<file path="src/rtl/reduce_streak_detector.sv">
// Registered AND/OR/XOR/NAND reduction of a WIDTH-bit word with a HOLD-sample streak detector.
// Optional macro DETECT_STICKY_EN: once detected, detect/b hold until clear or reset.
module reduce_streak_detector #(
    parameter  int unsigned WIDTH = 8,
    parameter  int unsigned HOLD  = 4,
    localparam int unsigned CNT_W = $clog2(HOLD + 1)
) (
    input  logic             clk,
    input  logic             rst_n,
    input  logic             in_valid,
    input  logic [WIDTH-1:0] a,
    input  logic [1:0]       mode,
    input  logic             clear,
    output logic             match,
    output logic             out_valid,
    output logic [CNT_W-1:0] streak,
    output logic             detect,
    output logic [WIDTH-1:0] b
);

    typedef enum logic [1:0] {
        IDLE     = 2'd0,
        COUNT    = 2'd1,
        DETECTED = 2'd2
    } state_t;

    localparam logic [CNT_W-1:0] HOLD_C = CNT_W'(HOLD);

    state_t           state, state_n;
    logic             match_n, out_valid_n, res;
    logic [CNT_W-1:0] streak_n;

    always_ff @(posedge clk) begin
        if (!rst_n) begin
            state     <= IDLE;
            match     <= 1'b0;
            out_valid <= 1'b0;
            streak    <= '0;
        end else begin
            state     <= state_n;
            match     <= match_n;
            out_valid <= out_valid_n;
            streak    <= streak_n;
        end
    end

    always_comb begin
        res = 1'b0;
        case (mode)
            2'b00:   res = &a;
            2'b01:   res = |a;
            2'b10:   res = ^a;
            default: res = ~&a;
        endcase
    end

    always_comb begin
        state_n     = state;
        match_n     = match;
        out_valid_n = 1'b0;
        streak_n    = streak;
        if (clear) begin
            state_n  = IDLE;
            match_n  = 1'b0;
            streak_n = '0;
        end else if (in_valid) begin
            match_n     = res;
            out_valid_n = 1'b1;
            if (res)
                streak_n = (streak == HOLD_C) ? HOLD_C : streak + 1'b1;
            else
                streak_n = '0;
            // State is derived from the updated streak so HOLD=1 goes straight to DETECTED.
            if (streak_n == HOLD_C)
                state_n = DETECTED;
            else if (streak_n == '0)
                state_n = IDLE;
            else
                state_n = COUNT;
`ifdef DETECT_STICKY_EN
            if (state == DETECTED)
                state_n = DETECTED;
`endif
        end
    end

    assign detect = (state == DETECTED);
    assign b      = {WIDTH{detect}};

endmodule

</file>
<file path="config.mk">
export PLATFORM = asap7
export DESIGN_NAME = reduce_streak_detector
export DESIGN_NICKNAME = d
export VERILOG_FILES = /design/src/rtl/reduce_streak_detector.sv
export SDC_FILE = /design/constraint.sdc
export NUM_CORES = 1
export LEC_CHECK = 0
export BUFFER_PORTS_ARGS = -buffer_cell BUFx2_ASAP7_75t_R
export CORE_MARGIN = 1
export CORE_UTILIZATION = 43
export CORNER = BC
export DETAILED_ROUTE_END_ITERATION = 16
export PLACE_DENSITY = 0.74
export SYNTH_ARGS = -nofsm -noshare
export SYNTH_HDL_FRONTEND = slang
export SYNTH_SLANG_ARGS = --single-unit
</file>
<file path="constraint.sdc">
# times in ps, capacitances in fF
create_clock -name clk -period 320 [get_ports clk]
set_input_delay 64 -clock clk [delete_from_list [all_inputs] [get_ports clk]]
set_output_delay 64 -clock clk [all_outputs]
set_load 2 [all_outputs]
</file>
<file path="asap7_excerpts/config.mk">
# Excerpt of asap7/config.mk
# A value set with ?= is a default, which the design's own settings replace.
export DONT_USE_CELLS          = *x1p*_ASAP7* *xp*_ASAP7*
export DONT_USE_CELLS          += SDF* ICG*
export MIN_ROUTING_LAYER       ?= M2
export MIN_CLK_ROUTING_LAYER   ?= M4
export MAX_ROUTING_LAYER       ?= M7
</file>
<file path="asap7_excerpts/tech.lef">
# Excerpt of asap7/lef/asap7_tech_1x_201209.lef
LAYER M1
  TYPE ROUTING ;
  DIRECTION VERTICAL ;
  PITCH 0.036 ;
  WIDTH 0.018 ;
END M1
LAYER M2
  TYPE ROUTING ;
  DIRECTION HORIZONTAL ;
  WIDTH 0.018 ;
  PITCH 0.045 0.036 ;
END M2
LAYER M3
  TYPE ROUTING ;
  DIRECTION VERTICAL ;
  PITCH 0.036 ;
  WIDTH 0.018 ;
END M3
LAYER M4
  TYPE ROUTING ;
  DIRECTION HORIZONTAL ;
  PITCH 0.048 ;
  WIDTH 0.024 ;
END M4
LAYER M5
  TYPE ROUTING ;
  DIRECTION VERTICAL ;
  PITCH 0.048 ;
  WIDTH 0.024 ;
END M5
LAYER M6
  TYPE ROUTING ;
  DIRECTION HORIZONTAL ;
  PITCH 0.064 ;
  WIDTH 0.032 ;
END M6
LAYER M7
  TYPE ROUTING ;
  DIRECTION VERTICAL ;
  PITCH 0.064 ;
  WIDTH 0.032 ;
  TYPE ROUTING ;
  DIRECTION VERTICAL ;
END M7
# Excerpt of asap7/lef/asap7sc7p5t_28_R_1x_220121a.lef
SITE asap7sc7p5t
  CLASS CORE ;
  SIZE 0.054 BY 0.270 ;
END asap7sc7p5t
</file>
<file path="asap7_excerpts/setRC.tcl">
# Excerpt of asap7/setRC.tcl
# Resistance in kohm and capacitance in fF, per um of wire. Final timing uses extracted values instead.
set_layer_rc -layer M2 -resistance 4.62311E-02 -capacitance 1.84542E-01
set_layer_rc -layer M3 -resistance 3.63251E-02 -capacitance 1.53955E-01
set_layer_rc -layer M4 -resistance 2.03083E-02 -capacitance 1.89434E-01
set_layer_rc -layer M5 -resistance 1.93005E-02 -capacitance 1.71593E-01
set_layer_rc -layer M6 -resistance 1.18619E-02 -capacitance 1.76146E-01
set_layer_rc -layer M7 -resistance 1.25311E-02 -capacitance 1.47030E-01
set_wire_rc -signal -resistance 3.23151E-02 -capacitance 1.73323E-01
set_wire_rc -clock -resistance 5.13971E-02 -capacitance 1.44549E-01
</file>
<file path="asap7_excerpts/cells.lib">
/* Excerpt of the cell library that the flow read, with its values unchanged. Cells: for some kinds
   of gate, the type with the most instances after synthesis of the first run. Some cells of the
   worst setup path after synthesis of the first run are included. Some of that path's arcs have
   their delay table, with only the index points near the path's slews and loads. Of an arc's
   conditions, only those that set its delay on the path are kept. All files have the units and
   conditions of the first. Everything else is left out. */
/* asap7/lib/NLDM/asap7sc7p5t_AO_RVT_FF_nldm_211120.lib.gz */
library (asap7sc7p5t_AO_RVT_FF_nldm_211120) {
  delay_model : table_lookup;
  capacitive_load_unit (1,ff);
  leakage_power_unit : "1pW";
  time_unit : "1ps";
  voltage_unit : "1V";
  nom_temperature : 0;
  nom_voltage : 0.77;
  operating_conditions (PVT_0P77V_0C) {
    process : 1;
    temperature : 0;
    voltage : 0.77;
  }
  lu_table_template (delay_template_7x7_x1) {
    variable_1 : input_net_transition;
    variable_2 : total_output_net_capacitance;
  }
  cell (AO32x1_ASAP7_75t_R) {
    area : 0.11664;
    leakage_power () {
      value : 81.0493;
    }
    pin (Y) {
      direction : output;
      function : "(A1 * A2 * A3) + (B1 * B2)";
      max_capacitance : 46.08;
      timing () {
        related_pin : "A2";
        timing_sense : positive_unate;
        timing_type : combinational;
        when : "(A1 * A3 * !B1 * !B2)";
        cell_rise (delay_template_7x7_x1) {
          index_1 ("10, 20");
          index_2 ("0.72, 1.44");
          values ( \
            "17.8329, 20.3579", \
            "19.8181, 22.3486" \
          );
        }
      }
    }
    pin (A1) {
      direction : input;
      capacitance : 0.555933;
    }
    pin (A2) {
      direction : input;
      capacitance : 0.469737;
    }
    pin (A3) {
      direction : input;
      capacitance : 0.517448;
    }
    pin (B1) {
      direction : input;
      capacitance : 0.485909;
    }
    pin (B2) {
      direction : input;
      capacitance : 0.443089;
    }
  }
  cell (AO33x2_ASAP7_75t_R) {
    area : 0.1458;
    pin (Y) {
      direction : output;
      function : "(A1 * A2 * A3) + (B1 * B2 * B3)";
      max_capacitance : 92.16;
      timing () {
        related_pin : "B1";
        timing_sense : positive_unate;
        timing_type : combinational;
        when : "(A1 * A2 * !A3 * B2 * B3)";
        cell_rise (delay_template_7x7_x1) {
          index_1 ("5, 10, 20");
          index_2 ("2.88, 5.76");
          values ( \
            "24.527, 29.7338", \
            "25.8033, 31.0163", \
            "28.6548, 33.8529" \
          );
        }
      }
    }
    pin (A1) {
      direction : input;
      capacitance : 0.545852;
    }
    pin (A2) {
      direction : input;
      capacitance : 0.48147;
    }
    pin (A3) {
      direction : input;
      capacitance : 0.514887;
    }
    pin (B1) {
      direction : input;
      capacitance : 0.579361;
    }
    pin (B2) {
      direction : input;
      capacitance : 0.521092;
    }
    pin (B3) {
      direction : input;
      capacitance : 0.542474;
    }
  }
}
/* asap7/lib/NLDM/asap7sc7p5t_INVBUF_RVT_FF_nldm_220122.lib.gz */
library (asap7sc7p5t_INVBUF_RVT_FF_nldm_211120) {
  cell (BUFx2_ASAP7_75t_R) {
    area : 0.0729;
    leakage_power () {
      value : 86.9786;
    }
    pin (Y) {
      direction : output;
      function : "A";
      max_capacitance : 92.16;
    }
    pin (A) {
      direction : input;
      capacitance : 0.577042;
    }
  }
  cell (INVx1_ASAP7_75t_R) {
    area : 0.04374;
    leakage_power () {
      value : 32.6162;
    }
    pin (Y) {
      direction : output;
      function : "!A";
      max_capacitance : 46.08;
    }
    pin (A) {
      direction : input;
      capacitance : 0.683716;
    }
  }
}
/* asap7/lib/NLDM/asap7sc7p5t_SIMPLE_RVT_FF_nldm_211120.lib.gz */
library (asap7sc7p5t_SIMPLE_RVT_FF_nldm_250407) {
  lu_table_template (delay_template_7x7) {
    variable_1 : input_net_transition;
    variable_2 : total_output_net_capacitance;
  }
  cell (XNOR2x1_ASAP7_75t_R) {
    area : 0.17496;
    cell_leakage_power : 147.466;
    leakage_power () {
      value : 147.466;
    }
    pin (Y) {
      direction : output;
      function : "(A * B) + (!A * !B)";
      max_capacitance : 46.08;
      timing () {
        related_pin : "A";
        timing_sense : positive_unate;
        timing_type : combinational;
        when : "B";
        cell_rise (delay_template_7x7) {
          index_1 ("5, 10, 20");
          index_2 ("0.72, 1.44, 2.88, 5.76");
          values ( \
            "14.2597, 15.7029, 18.1347, 22.3481", \
            "15.6553, 17.0891, 19.5272, 23.7605", \
            "18.3108, 19.7479, 22.2074, 26.4776" \
          );
        }
      }
    }
    pin (A) {
      direction : input;
      capacitance : 1.68122;
    }
    pin (B) {
      direction : input;
      capacitance : 1.69924;
    }
  }
  cell (XOR2x2_ASAP7_75t_R) {
    area : 0.16038;
    pin (Y) {
      direction : output;
      function : "(A * !B) + (!A * B)";
      max_capacitance : 92.16;
      timing () {
        related_pin : "B";
        timing_sense : non_unate;
        timing_type : combinational;
        cell_rise (delay_template_7x7) {
          index_1 ("5, 10, 20");
          index_2 ("1.44, 2.88");
          values ( \
            "23.7563, 26.3745", \
            "25.3921, 28.0178", \
            "28.3523, 30.9757" \
          );
        }
      }
    }
    pin (A) {
      direction : input;
      capacitance : 0.995826;
    }
    pin (B) {
      direction : input;
      capacitance : 1.08174;
    }
  }
}
/* asap7/lib/NLDM/asap7sc7p5t_SEQ_RVT_FF_nldm_220123.lib */
library (asap7sc7p5t_SEQ_RVT_FF_nldm_220123) {
  cell (DFFHQNx1_ASAP7_75t_R) {
    area : 0.2916;
    leakage_power () {
      value : 150.698;
    }
    pin (QN) {
      direction : output;
      function : "IQN";
      max_capacitance : 46.08;
    }
    pin (CLK) {
      direction : input;
      capacitance : 0.52201;
    }
    pin (D) {
      direction : input;
      capacitance : 0.62135;
    }
    ff (IQN,IQNN) {
      clocked_on : "CLK";
      next_state : "!D";
    }
  }
}
</file>
* Word level (Yosys, flattened, before mapping)
Cells that the tools add are included.
** Word-level totals
- Register bits :: 7
- Input bits :: 14
** Operators by class
- Eq/ne operators :: 5
- $add $sub $neg :: 1
- Reductions and logical operators :: 7
- Bitwise gates (word level) :: 1
- Multiplexer cells :: 8
** Operators with widths (number)
- two-way mux 3 bit :: 4
- AND reduction 8 bit :: 1
- OR reduction 8 bit :: 1
- parity 8 bit :: 1
- equality test 3 bit, second input constant :: 2
- equality test 2 bit, second input constant :: 2
- adder 3 x 1 -> 3 bit, second input constant :: 1
- zero test 3 bit :: 1
- one-hot mux 1 bit (3 select lines) :: 1
- equality test 2 x 1 -> 1 bit, second input constant :: 1
- zero test 2 bit :: 1
- two-way mux 1 bit :: 2
- two-way mux 2 bit :: 1
- OR reduction 2 bit :: 1
- zero test 1 bit :: 1
- inverter 1 bit :: 1

* Logic depth before layout (Yosys ltp)
Gate-level depths: netlist of the first run.
- Word-level depth :: 9
- Gate-level depth with buffers :: 5

* Worst setup path after synthesis of the first run
No wires, ideal clock.
- Path type :: input to register
- Start point :: input a[1]
- End point :: register streak[2]
- Path buffers :: 0
- Stages :: 5
- Library setup time :: 15.4 ps
- Path slack :: 138.4 ps
- Data arrival time :: 166.3 ps
- Cell sequence :: XOR2x2 XNOR2x1 XNOR2x1 AO33x2 AO32x1
** Between the ends
- Word-level cells in the longest chain between the ends :: 6
- Elaborated cells on any way between the ends :: 8
** Ends and longest elaborated chain
- from (decl) :: RTL line 11 : input logic [WIDTH-1:0] a,
- AND reduction 8 bit :: RTL line 50, 53
- zero test 1 bit :: RTL line 53 : default: res = ~&a;
- one-hot mux 1 bit (3 select lines) (*) :: RTL line 49 : case (mode)
- two-way mux 3 bit (*) :: RTL line 69 : if (res)
- two-way mux 3 bit (*) :: RTL line 66 : end else if (in_valid) begin
- two-way mux 3 bit (*) :: RTL line 62 : if (clear) begin
- to (signal assigned) :: RTL line 43 : streak <= streak_n;
- to (decl) :: RTL line 16 : output logic [CNT_W-1:0] streak,
Mark *: on every way between the ends. The rest lies on a longest branch, timed or not. The select of a mux whose other input is x is not followed.
A chain may end at the register's enable or synchronous reset.

* Worst setup path after layout of the first run
- Start point :: register state[1]
- End point :: output b[3]
** Between the ends
- Word-level cells in the longest chain between the ends :: 1
** Ends and longest elaborated chain
- from (decl) :: RTL line 29 : state_t state, state_n;
- from (signal assigned) :: RTL line 40 : state <= state_n;
- equality test 2 bit :: RTL line 87 : assign detect = (state == DETECTED);
- to (decl) :: RTL line 18 : output logic [WIDTH-1:0] b
No other way between the ends.

* Use of the excerpt's cells after synthesis of the first run
** Instances and area
- BUFx2 :: number 9, total area 0.656 sq um
- INVx1 :: number 9, total area 0.394 sq um
- DFFHQNx1 :: number 7, total area 2.041 sq um
- XNOR2x1 :: number 6, total area 1.050 sq um
- AO32x1 :: number 3, total area 0.350 sq um
- XOR2x2 :: number 2, total area 0.321 sq um
- AO33x2 :: number 1, total area 0.146 sq um
- other types (12) :: number 22, total area 2.289 sq um
- all cells :: number 59, total area 7.246 sq um

* Cell delays on the worst setup path before layout of the first run
No wires, ideal clock.
** Launch
- Path type :: input to register
- Input arrival :: 64.0 ps
** Arcs
- XOR2x2 :: pins B->Y, edges fall->rise, slew at the input 0.0 ps, load capacitance 1.64 fF, cell delay 22.5 ps, output arrival 86.5 ps
- XNOR2x1 :: pins A->Y, edges rise->rise, slew at the input 9.6 ps, load capacitance 1.64 fF, cell delay 17.3 ps, output arrival 103.8 ps
- XNOR2x1 :: pins A->Y, edges rise->rise, slew at the input 16.5 ps, load capacitance 0.58 fF, cell delay 17.1 ps, output arrival 120.9 ps
- AO33x2 :: pins B1->Y, edges rise->rise, slew at the input 12.2 ps, load capacitance 2.99 fF, cell delay 26.6 ps, output arrival 147.5 ps
- AO32x1 :: pins A2->Y, edges rise->rise, slew at the input 16.4 ps, load capacitance 0.62 fF, cell delay 18.8 ps, output arrival 166.3 ps
** At the end point
- Data arrival time :: 166.3 ps
- Data required time :: 304.6 ps
- Path slack :: 138.4 ps

==> results of run 1 <==
-- sequential cells by signal, indices dropped and copies added (netlist names) --
name and flops:
match 1, out_valid 1, state 2, streak 3
-- layout make-up --
class | count | area share
multi-input cells | 33 | 0.424
flip-flops and latches | 7 | 0.211
repair buffers | 27 | 0.204
well taps | 28 | 0.0845
inverters | 10 | 0.0468
clock buffers | 4 | 0.0302
-- report_power, final --
part / internal, mW / switching [mW]
clock network: 0.0164 / 0.0117
logic: 0.0120 / 0.00953
registers: 0.0342 / 0.000612
total: 0.0626 / 0.0219
-- per-stage QoR --
stage          cell area (µm²)  hold WS [ps]
6_report                  9.67          44.4
5_1_grt                   9.67          47.8
4_1_cts                   9.67          44.7
3_5_place_dp              9.37          44.3
3_3_place_gp              9.37          44.0
2_1_floorplan             7.25          43.0
-- cells in the mapped netlist (all sizes together) --
cell type / number
AO32: 3
OR4: 3
AND3: 3
DFFHQN: 7
NAND3: 1
INV: 10
BUF: 9
AND2: 2
NOR2: 2
XNOR2: 7
OA211: 2
AO33: 1
AO21: 1
AO22: 2
AND4: 2
OA21: 2
XOR2: 2
-- worst paths after layout --
kind / endpoint / slack, ps / cells past startpoint
worst max-delay path: b[3] / 145 / 3
worst min-delay path: state[0] / 44 / 2
worst max register to register: state[1] / 178 / 4
worst min register to register: state[0] / 44 / 2
-- cells in the final DEF (no fill, tap or decap), drive strengths merged --
cell type	instances
DFFHQN	7
AO22	2
AO21	1
AO33	1
OA211	2
OA21	2
NAND3	1
AO32	3
XNOR2	7
XOR2	2
INV	10
OR4	3
AND3	3
AND4	2
BUF	31
AND2	2
NOR2	2
-- critical path, cell delays in order (launching register included) --
cell and delay (ps):
DFFHQNx1 34, INVx1 9, AND2x2 23, BUFx2 18
-- logic make-up after synthesis --
logic type | synth area share
buf+inv | 0.153
simple gates | 0.177
compound gates | 0.177
xor+xnor | 0.211
flops | 0.282
-- per-layer routing --
layer  vias to the layer above  track usage
M7                           -            0
M4                          17       0.0460
M3                          39       0.0818
M2                         257       0.0825
M5                           0       0.0255
M1                         231            -
M6                           0            0
==> out/metrics.yaml, run 1 <==
relSlewSlack: 0.889
viasPerCell: 4.99
cts_max_path_buffers: 2
io_buffers: 27
cap_violations: 0
ir_worst_vdd_v: 0.00257
htreeDepth: 1
cp-end-kind: "output pin"
instances_no_fill: 109
dpl.cell_count: 105
cp-startpoint: "state[1]"
diodes: 0
core_um2: 15.3
grt_overflow_total: 0
synth_cells: 59
rr_startpoint: "streak[0]"
start_kind: "flop"
track_usage: 0.0472
ys_types: 19
ioPinCount: 28
grt_max_degree: 10
path_max_fanout: 9
power_mw: 0.0845
ys_warn_count: 1
status: "finished clean"
root_buffer: "BUFx2"
critPathKind: "flop to output pin"
hold_buffers: 0
syn2layout_area_growth_pct: 33.4
utilization: 0.631
synth_top_area_cell: "DFFHQNx1"
fmax_mhz: 5700
leakage_nw: 6.05
cts-resized-gates: 0
cts_buffers: 3
die-height_um: 6.11
cts_tree: "done"
setup_viol: 0
required_ps: 256
cts_setup_buffers: 0
hpwl_um: 112
layout_setup_ws_ps: 145
place_ws_ps: 118
syn-num-nets: 73
slew_viol_final: 0
die-area_um2: 37.3
powerDensity_nw_per_um2: 8740
grt_pass1_vias: 573
multiInputGateArea_um2: 4.10
drc: 0
tightest_slew_ps: 35.4
wl_m3_um: 47
hold_viol: 0
via_count: 544
wl_m4_um: 19
die_width_um: 6.11
clk_latency_ps: 27
wl_per_cell_um: 1.12
period_share: 0.548
syn_avg_cell_area_um2: 0.123
ant_nets: 0
drt_wl_total_um: 122
synth_top_area_frac: 0.282
path_clk_slew_ps: 11
dr.pass1.iters: 2
rows: 14
clock_sinks: 7
syn-cell-area_um2: 7.25
period_minus_slack_ps: 175
drive_gt1_frac: 0.519
first_iter_violations: 5
fin_skew_ps: 1.26
crit_arrival_ps: 111
wl_m2_um: 44
ys_seq_area_frac: 0.282
place.gp.congestion: 0.484
top_layer: "M5"
fin_tns_setup_ps: 0
grt_setup_unrepaired: "no"
nFillCells: 100
synth_area_leaders: "DFFHQNx1 (28%), XNOR2x1 (14%), BUFx2 (9.1%)"
fin_nets: 96
hold_path.class: "flop to flop"
min-delay-start: "state[0]"
ff_latch_area_um2: 2.04
grt_pass1_wl_um: 213
start_util: 0.473
synth_seq_cells: 7
No activity file was read; power rests on OpenSTA's default activity.
==> run 2: changes to the inputs <==
--- a/config.mk
+++ b/config.mk
@@ -5,7 +5,9 @@
 export SDC_FILE = /design/constraint.sdc
 export NUM_CORES = 1
 export LEC_CHECK = 0
+export ABC_AREA = 1
 export BUFFER_PORTS_ARGS = -buffer_cell BUFx2_ASAP7_75t_R
+export CORE_ASPECT_RATIO = 0.8
 export CORE_MARGIN = 1
 export CORE_UTILIZATION = 43
 export CORNER = BC
==> constraint.sdc (replaced) <==
# times in ps, capacitances in fF
create_clock -name clk -period 160 [get_ports clk]
set_input_delay 32 -clock clk [delete_from_list [all_inputs] [get_ports clk]]
set_output_delay 32 -clock clk [all_outputs]
set_load 2 [all_outputs]
==> out/metrics.yaml, run 2 <==
ff_latch_area_um2: 2.04  # unchanged
root_buffer: "BUFx2"
syn2layout_area_growth_pct: 30.6
power.internal_mw: 0.131  # +110%
ys_warn_count: 1  # unchanged
critPathKind: "flop to output pin"
start_kind: "flop"
place_ws_ps: -10.4  # -128 ps
layout_common_cells: "BUFx2 (31), NOR2x1 (11), NAND2x1 (10), INVx1 (9), DFFHQNx1 (7)"
synth_top_area_frac: 0.225  # -0.0562
ant_nets: 0  # unchanged
setup_viol: 0  # unchanged
cts_buffers: 3  # unchanged
cts-resized-gates: 0  # unchanged
htreeDepth: 1  # unchanged
period_minus_slack_ps: 146
cp-end-kind: "output pin"
start_util: 0.472  # -0.00143
leakage_nw: 7.26  # +20%
reg_top3: "streak (3), state (2)"
synth_flop_cell: "DFFHQNx1"
die-height_um: 6.10  # about the same
dpl.cell_count: 129  # +23%
via_count: 642  # +18%
hold_path.class: "primary input to flop"
synth_seq_cells: 7  # unchanged
wl_m3_um: 52  # +11%
wl_m2_um: 62  # +41%
grt_pass1_wl_um: 250  # +17%
sw_frac_of_total: 0.313  # +0.0540
cap_violations: 0  # unchanged
largest_reg_flops: 3  # unchanged
fin_skew_ps: 1.15  # -0.113 ps
cp-startpoint: "state[1]"
track_usage: 0.0462  # -0.000975
power_mw: 0.190  # +130%
instances_no_fill: 133  # +22%
synth_area_leaders: "DFFHQNx1 (23%), NOR2x1 (11%), NAND2x1 (9.7%)"
diodes: 0  # unchanged
synth_cells: 79  # +34%
fin_nets: 120  # +25%
ys_seq_area_frac: 0.225  # -0.0562
required_ps: 128  # -128 ps
drive_gt1_frac: 0.429  # -0.0899
r2r_setup_slack_ps: 24  # -154 ps
grt_pass1_vias: 676  # +18%
fmax_mhz: 6830
first_iter_violations: 3  # -2
reg2reg_to: "state[1]"
clock_power_share: 0.302  # -0.031
wl_per_cell_um: 1.11  # -1.3%
period_share: 0.915
viasPerCell: 4.83  # -3.3%
slew_viol_final: 0  # unchanged
cts_max_path_buffers: 2  # unchanged
dr.pass1.iters: 2  # unchanged
endpoint: "b[6]"
grt_max_degree: 10  # unchanged
hold_viol: 0  # unchanged
powerDensity_nw_per_um2: 16100  # +84%
cts_tree: "done"
mostFrequentLayoutCell: "BUFx2"
path_max_fanout: 9  # unchanged
ir_worst_vdd_v: 0.00401  # +56%
regMostFlops: "streak"
rows: 14  # unchanged
async_flop_share: 0  # unchanged
tightest_slew_ps: 39.5  # +4.14 ps
core_um2: 19.2  # +25%
wl_m4_um: 19  # unchanged
p_comb_frac: 0.328  # +0.074
ys_types: 20  # +1
seq_power_share: 0.370  # -0.042
layout_setup_ws_ps: 13.6  # -131 ps
status: "finished clean"
clock_sinks: 7  # unchanged
relSlewSlack: 0.876  # -0.0129
syn-num-nets: 93  # +27%
syn-cell-area_um2: 9.05  # +25%
clk_latency_ps: 27  # about the same
hpwl_um: 136  # +21%
syn_avg_cell_area_um2: 0.115  # -6.7%
io_buffers: 27  # unchanged
synth_top_area_cell: "DFFHQNx1"
switching_power_mw: 0.0596  # +170%
die_width_um: 7.13  # +17%
grt_setup_unrepaired: "no"
worst_hold_slack_ps: 15.9  # -28.5 ps
multiInputGateArea_um2: 5.90  # +44%
place.gp.congestion: 0.494  # +2.1%
drt_wl_total_um: 147  # +20%
crit_arrival_ps: 114  # +3 ps
cts_setup_buffers: 0  # unchanged
ioPinCount: 28  # unchanged
synth_common_cells: "NOR2x1 (11), NAND2x1 (10), BUFx2 (9), INVx1 (9), DFFHQNx1 (7)"
reg2reg_depth: 6  # +2
die-area_um2: 43.5  # +17%
drc: 0  # unchanged
yosysMostFrequentCell: "NOR2x1"
rr_startpoint: "streak[0]"
path_clk_slew_ps: 11  # about the same
grt_overflow_total: 0  # unchanged
hold_buffers: 0  # unchanged
nFillCells: 117  # +17%
-- run 2: changes by cell type after synthesis, sizes merged, moves of 2 or more --
| cell | delta |
|---|---|
| OAI21 | +2 |
| XOR2 | +4 |
| OA211 | -2 |
| AO22 | -2 |
| AO21 | +2 |
| AO32 | -3 |
| OR4 | -3 |
| XNOR2 | -5 |
| NAND2 | +10 |
| AND4 | -2 |
| AOI21 | +6 |
| NOR2 | +10 |
-- run 2: logic make-up (layout without fill, tap and decap cells) --
family,Yosys count,in the layout,synth area share
xor+xnor,8,8,0.151
simple gates,31,31,0.330
buf+inv,19,45,0.122
compound gates,14,14,0.171
flops,7,7,0.225
-- run 2: through the flow --
step           utilization  setup TNS [ps]  instance area (µm²)
4_1_cts              0.616               0                 11.8
6_report             0.616               0                 11.8
2_1_floorplan            -               0                 9.05
5_1_grt              0.616               0                 11.8
3_5_place_dp         0.601           -48.6                 11.5
3_3_place_gp         0.601           -43.9                 11.5
-- run 2: worst min-delay path by stage --
stage | start | end | slack [ps] | cells past startpoint
6_report | rst_n | out_valid | 16 | 2
5_1_grt | rst_n | out_valid | 16 | 2
4_1_cts | rst_n | out_valid | 16 | 2
3_5_place_dp | state[0] | state[0] | 45 | 2
3_3_place_gp | state[0] | state[0] | 45 | 2
2_1_floorplan | rst_n | out_valid | 33 | 1
-- run 2: critical path, stage by stage (launching register included) --
cell and delay, ps:
DFFHQNx1 36, INVx1 9, AND2x2 23, BUFx2 19
-- run 2: final cells by class --
class                           count  area share
Clock buffer                        4      0.0247
Inverter                           10      0.0382
Multi-Input combinational cell     53       0.499
Sequential cell                     7       0.173
Tap cell                           28      0.0691
Timing Repair Buffer               31       0.196
-- run 2: metal layers --
layer | share of wire | track usage | up-vias
M3 | 0.35 | 0.0707 | 44
M7 | 0 | 0 | -
M4 | 0.13 | 0.0328 | 12
M2 | 0.42 | 0.102 | 305
M6 | 0 | 0 | 0
M5 | 0.088 | 0.0238 | 0
M1 | - | - | 281
-- run 2: power groups by stage --
stage | clock network, mW | logic, mW | registers (mW)
floorplan | 0 | 0.0438 | 0.0720
global placement | 0 | 0.0623 | 0.0723
detailed placement | 0 | 0.0629 | 0.0723
CTS | 0.0571 | 0.0630 | 0.0705
global route | 0.0588 | 0.0652 | 0.0706
finish | 0.0575 | 0.0625 | 0.0704
==> run 3: changes to the inputs <==
--- a/config.mk
+++ b/config.mk
@@ -12,7 +12,7 @@
 export CORE_UTILIZATION = 43
 export CORNER = BC
 export DETAILED_ROUTE_END_ITERATION = 16
-export PLACE_DENSITY = 0.74
+export PLACE_DENSITY = 0.71
 export SYNTH_ARGS = -nofsm -noshare
 export SYNTH_HDL_FRONTEND = slang
 export SYNTH_SLANG_ARGS = --single-unit
==> constraint.sdc (replaced) <==
# times in ps, capacitances in fF
create_clock -name clk -period 170 [get_ports clk]
set_input_delay 34 -clock clk [delete_from_list [all_inputs] [get_ports clk]]
set_output_delay 34 -clock clk [all_outputs]
set_load 2 [all_outputs]
==> out/metrics.yaml, run 3 (synthesis results as in run 2) <==
utilization: 0.612  # -0.00456
cts_tree: "done"
cts_max_path_buffers: 2  # unchanged
wl_per_cell_um: 1.13  # +2.1%
drive_gt1_frac: 0.423  # -0.00549
hold_buffers: 0  # unchanged
io_buffers: 27  # unchanged
viasPerCell: 4.96  # +2.8%
grt_pass1_wl_um: 254  # +1.6%
grt_overflow_total: 0  # unchanged
htreeDepth: 1  # unchanged
critPathKind: "flop to output pin"
reg_top3: "streak (3), state (2)"
die-area_um2: 43.5  # unchanged
rows: 14  # unchanged
path_clk_slew_ps: 12  # about the same
powerDensity_nw_per_um2: 15300  # -5.1%
wl_m4_um: 18  # -5.3%
critical_path_buf_inv_count: 2  # unchanged
diodes: 0  # unchanged
fin_area_um2: 11.7  # -0.74%
tightest_slew_ps: 36.8  # -2.72 ps
syn2layout_area_growth_pct: 29.6
cpLargestDelayFamily: "flip-flops"
hold_depth: 2  # unchanged
dpl_cell_area_um2: 11.4  # -0.76%
die_width_um: 7.13  # unchanged
path_depth: 3  # unchanged
cp-end-kind: "output pin"
track_usage: 0.0476  # +0.00139
first_iter_violations: 3  # unchanged
grt_pass1_vias: 666  # -1.5%
clk_latency_ps: 28  # about the same
dr.pass1.iters: 2  # unchanged
slowest_delay_ps: 36  # about the same
layout_common_cells: "BUFx2 (31), NOR2x1 (11), NAND2x1 (10), INVx1 (9), DFFHQNx1 (7)"
ioPinCount: 28  # unchanged
slew_viol_final: 0  # unchanged
worst_path_max_delay_cell: "DFFHQNx1"
drc: 0  # unchanged
mostFrequentLayoutCell: "BUFx2"
largest_reg_flops: 3  # unchanged
worst_hold_slack_ps: 17.3  # +1.37 ps
instances_no_fill: 132  # -0.75%
setup_viol: 0  # unchanged
cts_setup_buffers: 0  # unchanged
die-height_um: 6.10  # unchanged
status: "finished clean"
dpl.cell_count: 128  # -0.78%
ir_worst_vdd_v: 0.00471  # +18%
clock_sinks: 7  # unchanged
cp_cell_sequence: "INVx1 -> AND2x2 -> BUFx2"
core_um2: 19.2  # unchanged
leakage_nw: 7.20  # -0.90%
regMostFlops: "streak"
grt_setup_unrepaired: "no"
hold_viol: 0  # unchanged
relSlewSlack: 0.885  # +0.00850
via_count: 655  # +2.0%
cts-resized-gates: 0  # unchanged
start_util: 0.472  # unchanged
ant_nets: 0  # unchanged
place.gp.congestion: 0.501  # +1.5%
reg2reg_depth: 6  # unchanged
drt_wl_total_um: 149  # +1.4%
cap_violations: 0  # unchanged
fin_nets: 119  # -0.83%
grt_max_degree: 10  # unchanged
wl_m3_um: 57  # +9.6%
fin_skew_ps: 1.50  # +0.351 ps
hold_path.class: "primary input to flop"
path_max_fanout: 9  # unchanged
power_mw: 0.179  # -5.8%
wl_m2_um: 55  # -11%
hpwl_um: 136  # +0.15%
start_kind: "flop"
required_ps: 136  # +8 ps
root_buffer: "BUFx2"
period_minus_slack_ps: 149
cts_buffers: 3  # unchanged
fmax_mhz: 6730
crit_arrival_ps: 115  # about the same
period_share: 0.874
run 3: changes by cell type in the layout (fill, tap and decap cells not counted), sizes merged:
| cell | change |
|---|---|
| BUF | -1 |
run 3: power breakdown:
part,internal [mW],switching [mW]
clock,0.0310,0.0239
sequential,0.0646,0.00162
combinational,0.0270,0.0312
run 3: metrics by stage:
| step | setup TNS, ps | setup WS, ps |
|---|---|---|
| 2_1_floorplan | 0 | 20.3 |
| 3_3_place_gp | -5.71 | -2.31 |
| 3_5_place_dp | -10.5 | -2.93 |
| 4_1_cts | 0 | 20.4 |
| 5_1_grt | 0 | 15.3 |
| 6_report | 0 | 21.5 |
run 3: final timing paths:
kind                  start  slack (ps)   endpoint
hold reg to reg    state[0]          46   state[0]
hold / removal        rst_n          17  out_valid
setup reg to reg  streak[0]          33   state[1]
setup / recovery   state[1]          21       b[3]
run 3: worst reg2reg max path, stage delays in order, from the launching register on:
cell	delay (ps)
DFFHQNx1	50
NOR2x1	13
XOR2x2	26
OAI21x1	9
NOR2x1	11
NAND2x1	8
AOI21x1	9
run 3: cell type report:
class	instances	area (µm²)
inverters	10	0.452
repair buffers	30	2.23
multi-input cells	53	5.90
clock buffers	4	0.292
flip-flops and latches	7	2.04
well taps	28	0.816
fillers	98	7.45
run 3: layer usage:
layer | vias to the layer above | GRT usage | part of all wire
M1 | 278 | - | -
M2 | 314 | 0.0949 | 0.37
M3 | 45 | 0.0776 | 0.38
M4 | 18 | 0.0270 | 0.12
M5 | 0 | 0.0382 | 0.11
M6 | 0 | 0 | 0
M7 | - | 0 | 0
